File: src/rtl/dac_update_sequencer.sv
// Sequences one synchronous DAC update: start selected SPI shifts, wait, pulse LDAC, wait for BUSY.
// Latency: first start strobe 1 cycle after an accepted request; outputs decode from registered state.
// Backpressure: none; a request while busy is dropped (req_dropped pulse), never queued.
module dac_update_sequencer #(
  parameter int DACN     = 2,
  parameter int LDAC_CYC = 2,
  parameter int TIMEOUT  = 255
) (
  input  logic            clock,
  input  logic            reset_n,
  input  logic            update_req,
  input  logic [DACN-1:0] update_mask,
  input  logic [DACN-1:0] fifo_empty,
  input  logic [DACN-1:0] spi_busy,
  input  logic [DACN-1:0] dac_busy_n,
  output logic [DACN-1:0] spi_start_transmit,
  output logic [DACN-1:0] dac_ldac_n,
  output logic            seq_busy,
  output logic            seq_done,
  output logic            seq_error,
  output logic [DACN-1:0] error_mask,
  output logic            req_dropped
);

  localparam int CW = $clog2(TIMEOUT + 1);
  localparam logic [CW-1:0] TMO_LAST    = CW'(TIMEOUT);
  localparam logic [CW-1:0] LDAC_LAST   = CW'(LDAC_CYC - 1);
  localparam logic [CW-1:0] SETTLE_LAST = CW'(1);
  localparam logic [CW-1:0] GUARD_LAST  = CW'(2);

  typedef enum logic [3:0] {
    S_IDLE,
    S_START,
    S_SETTLE,
    S_WAIT_SPI,
    S_LDAC,
    S_GUARD,
    S_WAIT_DAC,
    S_DONE,
    S_ABORT
  } state_t;

  state_t          state_q, state_d;
  logic [CW-1:0]   cnt_q, cnt_d;
  logic [DACN-1:0] active_q, active_d;
  logic [DACN-1:0] error_mask_q, error_mask_d;
  logic [DACN-1:0] busy_meta, busy_sync;
  logic [DACN-1:0] req_active;
  logic [DACN-1:0] spi_pending;
  logic [DACN-1:0] dac_pending;

  // BUSY pins are asynchronous to clock: two-flop synchronizer, idle level is 1
  always_ff @(posedge clock or negedge reset_n) begin
    if (!reset_n) begin
      busy_meta <= '1;
      busy_sync <= '1;
    end else begin
      busy_meta <= dac_busy_n;
      busy_sync <= busy_meta;
    end
  end

  assign req_active  = update_mask & ~fifo_empty;
  assign spi_pending = spi_busy & active_q;
  assign dac_pending = ~busy_sync & active_q;

  // State, phase/timeout counter, latched channel set and abort mask
  always_ff @(posedge clock or negedge reset_n) begin
    if (!reset_n) begin
      state_q      <= S_IDLE;
      cnt_q        <= '0;
      active_q     <= '0;
      error_mask_q <= '0;
    end else begin
      state_q      <= state_d;
      cnt_q        <= cnt_d;
      active_q     <= active_d;
      error_mask_q <= error_mask_d;
    end
  end

  // Next-state and Moore output decode; counter restarts on every state change
  always_comb begin
    state_d            = state_q;
    active_d           = active_q;
    error_mask_d       = error_mask_q;
    spi_start_transmit = '0;
    dac_ldac_n         = '1;
    seq_done           = 1'b0;
    seq_error          = 1'b0;

    case (state_q)
      S_IDLE: begin
        if (update_req) begin
          active_d     = req_active;
          error_mask_d = '0;
          state_d      = (|req_active) ? S_START : S_DONE;
        end
      end
      S_START: begin
        spi_start_transmit = active_q;
        state_d            = S_SETTLE;
      end
      S_SETTLE: begin
        // give the transmitters time to raise busy before it is trusted
        if (cnt_q == SETTLE_LAST) state_d = S_WAIT_SPI;
      end
      S_WAIT_SPI: begin
        if (spi_pending == '0) begin
          state_d = S_LDAC;
        end else if (cnt_q == TMO_LAST) begin
          error_mask_d = spi_pending;
          state_d      = S_ABORT;
        end
      end
      S_LDAC: begin
        dac_ldac_n = ~active_q;
        if (cnt_q == LDAC_LAST) state_d = S_GUARD;
      end
      S_GUARD: begin
        // synchronizer delay plus DAC BUSY assertion time
        if (cnt_q == GUARD_LAST) state_d = S_WAIT_DAC;
      end
      S_WAIT_DAC: begin
        if (dac_pending == '0) begin
          state_d = S_DONE;
        end else if (cnt_q == TMO_LAST) begin
          error_mask_d = dac_pending;
          state_d      = S_ABORT;
        end
      end
      S_DONE: begin
        seq_done = 1'b1;
        state_d  = S_IDLE;
      end
      S_ABORT: begin
        seq_error = 1'b1;
        state_d   = S_IDLE;
      end
      default: begin
        state_d = S_IDLE;
      end
    endcase

    if (state_d != state_q || state_q == S_IDLE) begin
      cnt_d = '0;
    end else begin
      cnt_d = cnt_q + CW'(1);
    end
  end

  assign seq_busy    = (state_q != S_IDLE);
  assign req_dropped = update_req & seq_busy;
  assign error_mask  = error_mask_q;

endmodule
File: config.mk
export PLATFORM = asap7
export DESIGN_NAME = dac_update_sequencer
export DESIGN_NICKNAME = d
export VERILOG_FILES = /design/src/rtl/dac_update_sequencer.sv
export SDC_FILE = /design/constraint.sdc
export NUM_CORES = 1
export LEC_CHECK = 0
export BUFFER_PORTS_ARGS = -buffer_cell BUFx2_ASAP7_75t_R
export CAP_MARGIN = 10
export CORE_MARGIN = 2
export CORE_UTILIZATION = 56
export CORNER = BC
export CTS_CLUSTER_DIAMETER = 10
export CTS_CLUSTER_SIZE = 14
export DETAILED_ROUTE_END_ITERATION = 8
export PLACE_DENSITY = 0.79
export SETUP_SLACK_MARGIN = 15.0
export SLEW_MARGIN = 20
export SYNTH_ARGS = -nofsm -noshare
export SYNTH_HDL_FRONTEND = slang
export SYNTH_SLANG_ARGS = --single-unit
File: constraint.sdc
# times in ps, capacitances in fF
create_clock -name clock -period 280 [get_ports clock]
set_input_delay 42 -clock clock [delete_from_list [all_inputs] [get_ports clock]]
set_output_delay 42 -clock clock [all_outputs]
set_load 1 [all_outputs]
* After elaboration in Yosys (flattened, before gate mapping)
Cells that the tools add are included.
Storage, ports and cells: input port bits 11, register bits 20, output and inout bits 10, logic and storage cells 60
Operators by class: equal/unequal tests 17, mux-type cells 20, $add $sub $neg 1, bitwise operators 7, reductions and logical operators 9
Operators by type and width (number):
- 4-bit 2-to-1 mux | 7
- 4-bit one-hot mux with 7 select lines | 1
- 4-bit by 3-bit == test with 1-bit output (second input constant) | 4
- 2-bit 2-to-1 mux | 7
- 2-bit inequality test (second input constant) | 5
- 8-bit by 1-bit adder with 8-bit output (second input constant) | 1
- 4-bit by 2-bit == test with 1-bit output (second input constant) | 2
- 8-bit by 1-bit == test with 1-bit output (second input constant) | 1
- 8-bit by 2-bit == test with 1-bit output (second input constant) | 1
- 8-bit == test (second input constant) | 1
- 8-bit 2-to-1 mux | 1
- 2-bit AND | 3
- 2-bit inverter | 3
- 2-bit one-hot mux with 3 select lines | 1
- 6-bit AND reduction | 1
- 4-bit by 1-bit == test with 1-bit output (second input constant) | 1
- 4-bit == test (second input constant) | 1
- 2-bit logical NOT | 2
- 4-bit logical NOT | 1
- 4-bit inequality test | 1
- 4-bit nonzero test | 1
- 3-bit 2-to-1 mux | 1
- 3-bit nonzero test | 1
- 1-bit 2-to-1 mux | 2
- 4 further kinds | 4

* Logic depth before layout (Yosys ltp)
Gate-level depths: netlist of the first run.
depth after elaboration 9, gate-level depth with buffers 8, gate-level depth less buffers 6

* Worst setup path after synthesis of the first run
Ideal clock, no wire load.
path kind reg-to-reg, from register cnt_q[1], to register cnt_q[7], required time 275.1 ps, arrival 232.1 ps, slack 43.0 ps, library setup time 4.9 ps, buffers on the path 0, stages on the path, launching flop included 7, clock period less this slack 237.0 ps, path through DFFASRHQNx1 OR4x2 OR5x2 OA21x2 OR4x2 OA21x2 AND4x2
Between the ends: word-level cells in the longest chain between the ends 7, elaborated cells on any way between the ends 14, those cells by class add/sub (1); eq/ne (4); mux (8); reduce/logical (1)
RTL lines:
- start: declaration | line 44 | logic [CW-1:0] cnt_q, cnt_d;
- start signal: assignment | line 76 | cnt_q <= cnt_d;
- 8-bit == test | line 111, 127
- 4-bit 2-to-1 mux | line 111, 127
- 4-bit 2-to-1 mux (on tied branches) | line 125, 109
- 4-bit one-hot mux with 7 select lines * | line 92 | case (state_q)
- net state_d[2] | line 43 | state_t state_q, state_d;
- 4-bit inequality test * | line 145 | if (state_d != state_q || state_q == S_IDLE) begin
- 1-bit logical OR * | line 145
- 8-bit 2-to-1 mux * | line 145
- net cnt_d[7] | line 44
Mark *: on every way through the listed nets, which the timed path passes. The rest lies on a longest branch. A chain may end at the register's enable or synchronous reset.

* Worst setup path in the final report of the first run
from register cnt_q[2], to register cnt_q[3]
Same word-level chain as after synthesis.

==> flow_summary_export.csv, run 1 <==
group,metric,value,unit
finish,final_util,0.738,
clock_tree,cts.root.buffer_cell,"BUFx2",
global_routing,grt_start_max_net_pins,21,
power_and_ir_drop,max-vdd-ir-drop,12.6,mV
critical_path,cp_slowest_cell,"DFFASRHQNx1",
sta,fin_crit,246,ps
synthesis,synthAdderAreaFrac,0,
finish,multiInputGateArea,8.37,um2
route,wire_per_inst,1.62,um
critical_path,arrival,279,ps
critical_path,critPathRequiredTime,313,ps
synthesis,synth_comb_area_leader,"simple AND/OR/NAND/NOR gates",
clock_tree,clk_latency,34,ps
sta,totalNegativeSetupSlack,0,ps
floorplan,num_io_pins,21,
run,maxCapViolCount,0,
synthesis,ys_seq_elements,20,
synthesis,synthXorXnorAreaFrac,0.0465,
hold_path,holdCritPathClass,"input port to flop",
placement,portBuffers,20,
placement,dp_slack,36.1,ps
sta,drv_slew,0,
global_routing,first_global_vias,1183,
critical_path,cp_max_fo,8,
clock_tree,clock_sinks,20,
clock_tree,numCtsBuffers,3,
synthesis,yosys-top-cells-area,"DFFASRHQNx1, XOR2x2, INVx1",
synthesis,synth_compound_gate_area_share,0.172,
global_routing,gr-usage-all-layers,0.0457,
placement,place.gp.congestion,0.509,
finish,nFillCells,155,
floorplan,core-area,28.0,um2
floorplan,fp.dieH,9.55,um
clock_tree,tritoncts,"done",
sta,setup_ws,34.0,ps
hold_path,whs_path_depth,1,
power_and_ir_drop,leakage,10.3,nW
placement,dpl_cell_area,20.4,um2
route,dr.first_iter.drc_count,35,
finish,syn_to_final_growth,19.9,%
critical_path,endpoint_kind,"flop",
clock_tree,clk_pin_slew,24,ps
synthesis,yosysTopAreaCell,"DFFASRHQNx1",
clock_tree,post-cts-setup-buffer-count,0,
critical_path,rr_endpoint,"cnt_q[3]",
critical_path,path_class,"flop to flop",
critical_path,r2r_slack,34,ps
critical_path,r2r_cells,6,
clock_tree,cts_hold_repair.buffers,0,
route,drc,0,
route,routed_wl,324,um
hold_path,hold_end,"busy_meta[1]",
run_status,status,"completed",
synthesis,yosysWarningCount,1,
global_routing,grt-ovfl-total,0,
route,via_count,1259,
route,ant_nets,0,
floorplan,core.rowCount,19,
synthesis,ys_types,27,
sta,slew_headroom,0.776,
hold_path,hold_start,"dac_busy_n[1]",
finish,regArea,7.58,um2
route,firstDrtPassIters,3,
synthesis,synth_top_cell_area_share,0.440,
critical_path,slowest_delay,56,ps
global_routing,grt_first_pass_wirelength,542,um
clock_tree,cts_buffer_depth,2,
synthesis,syn_area,17.2,um2
finish,num_antenna_cells,0,
clock_tree,cts_max_level,1,
sta,fmax,4.07,GHz
sta,rsz0062_at_grt,"no",
floorplan,die_area,91.1,um2
floorplan,fp.dieW,9.55,um
sta,period_share,0.878,
finish,fin_nets,175,
critical_path,r2r-start,"cnt_q[2]",
synthesis,synth-simple-area-share,0.267,
sta,tightest_slew,71.8,ps
critical_path,critPathLaunchType,"flop",
floorplan,initial_core_util,0.616,
finish,layout-drive-gt1-share,0.321,
synthesis,syn_avg_cell_area,0.141,um2
finish,stdcell_area,20.7,um2
synthesis,yosysSeqAreaShare,0.440,
synthesis,netlist_instances,122,
placement,dp_hpwl,256,um
route,viasPerCell,6.30,
power_and_ir_drop,power_density,22900,nW/um2
critical_path,worstPathCellList,"OR4x2, OR5x2, OA21x2, OR4x2, OA21x2, AND4x2",
sta,clock-skew-final,2.91,ps
sta,setup_viol,0,
clock_tree,cts.repair.resized,0,
sta,hold_viol,0,
how the worst max path moves through the flow:
stage,from,to,slack (ps),depth (start not counted)
floorplan,cnt_q[1],cnt_q[7],43,6
global placement,cnt_q[2],cnt_q[5],39,6
detailed placement,cnt_q[2],cnt_q[3],36,6
CTS,cnt_q[2],cnt_q[3],35,6
global route,cnt_q[2],cnt_q[3],30,6
finish,cnt_q[2],cnt_q[3],34,6
sequential cells by signal, indices dropped and copies added (netlist names):
| signal | flops |
|---|---|
| active_q | 2 |
| busy_sync | 2 |
| state_q | 4 |
| cnt_q | 8 |
| busy_meta | 2 |
| error_mask | 2 |
Yosys cell counts, drive strengths merged:
cell type and count:
AND5 2, AND3 11, AOI22 4, NOR2 3
OR3 10, OA21 3, TIEHI 1, INV 18
OR4 5, AND4 9, AND2 3, XOR2 5
AO21 7, OAI21 6, AO221 1, OR5 1
AO22 2, OA211 3, NAND2 3, DFFASRHQN 20
BUF 5
power breakdown:
group	internal [mW]	switching, mW
logic	0.141	0.141
clock network	0.0147	0.0313
registers	0.115	0.0309
layout by cell type, fill, tap and decap left out:
cell,synthesis,layout
OAI21x1,6,6
OR3x4,1,1
AND2x2,3,3
AND4x2,4,4
AO21x1,7,7
AND5x1,2,2
AND3x1,7,7
AO221x1,1,1
AOI22x1,4,4
DFFASRHQNx1,20,20
XOR2x2,5,5
NAND2x1,3,3
OA211x2,3,3
OR4x1,3,3
BUFx2,3,23
BUFx3,1,3
OR3x1,9,9
AND3x2,4,4
OA21x2,3,3
INVx1,18,18
AO22x1,2,2
OR5x2,1,1
AND4x1,5,5
OR4x2,2,2
NOR2x1,3,3
TIEHIx1,1,20
worst max-delay path: cells and delay by family (launching register included):
family | cells | cell delay, ps
AO/OA/AOI/OAI | 2 | 47
flip-flops | 1 | 56
AND/OR/NAND/NOR | 4 | 141
final cells by class:
type / instances / area share
timing repair buffer: 23 / 0.0833
inverter: 18 / 0.0381
multi-input combinational: 78 / 0.405
sequential: 20 / 0.367
tap: 38 / 0.0536
clock buffer: 3 / 0.0106
tie: 20 / 0.0423
layer usage:
| layer | track usage | up-vias | wire length (um) |
|---|---|---|---|
| M1 | - | 497 | - |
| M2 | 0.0985 | 674 | 116 |
| M3 | 0.0863 | 74 | 155 |
| M4 | 0.0240 | 14 | 41 |
| M5 | 0.0151 | 0 | 10 |
| M6 | 0 | 0 | 0 |
| M7 | 0 | - | 0 |
through the flow:
| stage | hold WS (ps) | power, mW | std cells |
|---|---|---|---|
| after floorplan | 16.2 | 0.392 | 141 |
| after global placement | 31.0 | 0.427 | 197 |
| after detailed placement | 31.8 | 0.428 | 197 |
| after CTS | 3.43 | 0.474 | 200 |
| after global routing | 1.70 | 0.491 | 200 |
| final | 3.81 | 0.473 | 200 |
kinds of logic (layout without fill, tap and decap cells):
group,Yosys count,after routing
buffers and inverters,23,44
AND/OR/NAND/NOR,47,47
other,1,20
flip-flops,20,20
AO/OA/AOI/OAI,26,26
XOR/XNOR,5,5
(Power assumes the default switching activity.)
==> run 2, diff against run 1 <==
- CORE_ASPECT_RATIO: default -> 1.1
==> flow_summary_export.csv, run 2 (same netlist as run 1, synthesis figures left out) <==
group,metric,value,unit
run_status,status,"completed",
placement,dp_hpwl,269,um
placement,dpl_cell_area,20.4,um2
critical_path,critPathRequiredTime,313,ps
clock_tree,numCtsBuffers,3,
finish,final_util,0.740,
route,m2Wirelength,117,um
finish,syn_to_final_growth,20.1,%
clock_tree,post-cts-setup-buffer-count,0,
critical_path,r2r-start,"cnt_q[0]",
floorplan,core.rowCount,20,
global_routing,grt_first_pass_wirelength,539,um
power_and_ir_drop,max-vdd-ir-drop,11.2,mV
run,maxCapViolCount,0,
sta,slew_headroom,0.773,
sta,setup_viol,0,
floorplan,die_area,91.2,um2
route,wl_m3,168,um
sta,holdWs,2.85,ps
floorplan,core-area,28.0,um2
clock_tree,clk_latency,35,ps
critical_path,cp_max_fo,8,
route,firstDrtPassIters,2,
clock_tree,cts_hold_repair.buffers,0,
sta,drv_slew,0,
global_routing,gr-usage-all-layers,0.0441,
finish,nFillCells,170,
finish,stdcell_area,20.7,um2
finish,reg_top3,"cnt_q x8, state_q x4",
route,ant_nets,0,
sta,rsz0062_at_grt,"no",
sta,fmax,3.92,GHz
placement,placedCellCount,198,
clock_tree,cts.repair.resized,0,
critical_path,endpoint_kind,"flop",
global_routing,grt-ovfl-total,0,
hold_path,holdCritPathClass,"input port to flop",
floorplan,initial_core_util,0.616,
finish,fin_nets,174,
finish,regMostFlops,"cnt_q",
finish,num_antenna_cells,0,
route,drc,0,
sta,period_share,0.912,
placement,portBuffers,20,
floorplan,num_io_pins,21,
critical_path,r2r_cells,6,
sta,hold_viol,0,
clock_tree,cts_max_level,1,
hold_path,hold_end,"busy_meta[1]",
route,routed_wl,336,um
hold_path,hold_start,"dac_busy_n[1]",
global_routing,grt_start_max_net_pins,21,
route,viasPerCell,6.45,
critical_path,path_class,"flop to flop",
critical_path,r2r_slack,25,ps
finish,layout-drive-gt1-share,0.321,
clock_tree,clock_sinks,20,
sta,totalNegativeSetupSlack,0,ps
power_and_ir_drop,leakage,10.2,nW
route,dr_wl_m4,36,um
global_routing,first_global_vias,1177,
clock_tree,clk_pin_slew,27,ps
placement,place.gp.congestion,0.521,
finish,fin_cells,202,
clock_tree,cts.root.buffer_cell,"BUFx2",
floorplan,fp.dieH,9.82,um
critical_path,rr_endpoint,"cnt_q[6]",
critical_path,arrival,289,ps
floorplan,fp.dieW,9.29,um
sta,tightest_slew,72.5,ps
route,via_count,1302,
finish,largest_reg_flops,8,
sta,clock-skew-final,3.53,ps
finish,final_common_cell,"BUFx2",
sta,fin_crit,255,ps
route,dr.first_iter.drc_count,21,
clock_tree,tritoncts,"done",
hold_path,whs_path_depth,1,
route,wire_per_inst,1.66,um
finish,final_cell_mix,"BUFx2, DFFASRHQNx1, TIEHIx1",
critical_path,critPathLaunchType,"flop",
clock_tree,cts_buffer_depth,2,
power_and_ir_drop,power_density,22900,nW/um2
run 2: cell types whose count changed in the layout (fill, tap and decap cells not counted):
cell,change
BUFx3,-1
INVx3,+1
run 2: worst max-delay path, cell delays in order, from the launching register on:
cell and delay, ps:
DFFASRHQNx1 62, OR4x2 44, OR5x2 50, OA21x2 21, OR4x2 31, OA21x2 25
AND3x2 18
run 2: cell type report:
cell class,instances,area (um2),area share
Timing Repair Buffer,22,1.63,0.0789
Clock inverter,1,0.0729,0.00352
Inverter,18,0.787,0.0380
Tie cell,20,0.875,0.0423
Sequential cell,20,7.58,0.366
Multi-Input combinational cell,78,8.37,0.404
Clock buffer,3,0.219,0.0106
Tap cell,40,1.17,0.0563
run 2: how the worst max path moves through the flow:
stage,startpoint,endpoint,slack (ps),cells after the start
3_3_place_gp,cnt_q[0],cnt_q[5],32,6
2_1_floorplan,cnt_q[1],cnt_q[7],43,6
4_1_cts,cnt_q[0],cnt_q[5],26,6
3_5_place_dp,cnt_q[0],cnt_q[5],29,6
6_report,cnt_q[0],cnt_q[6],25,6
5_1_grt,cnt_q[0],cnt_q[0],22,6
run 2: per-layer routing:
metal | GRT usage | up-vias | share of wire
M3 | 0.0869 | 82 | 0.50
M2 | 0.0925 | 711 | 0.35
M7 | 0 | - | 0
M5 | 0.0158 | 0 | 0.039
M4 | 0.0197 | 13 | 0.11
M1 | - | 496 | -
M6 | 0 | 0 | 0
run 2: through the flow:
step / total power [mW] / setup slack (ps)
final: 0.475 / 24.7
after global routing: 0.492 / 22.2
after CTS: 0.475 / 26.3
after detailed placement: 0.425 / 29.2
after global placement: 0.423 / 32.1
after floorplan: 0.392 / 43.0
run 2: power by group:
part | internal [mW] | switching (mW) | leakage, nW
Clock | 0.0166 | 0.0344 | 0.179
Sequential | 0.115 | 0.0337 | 2.16
Combinational | 0.138 | 0.137 | 7.91
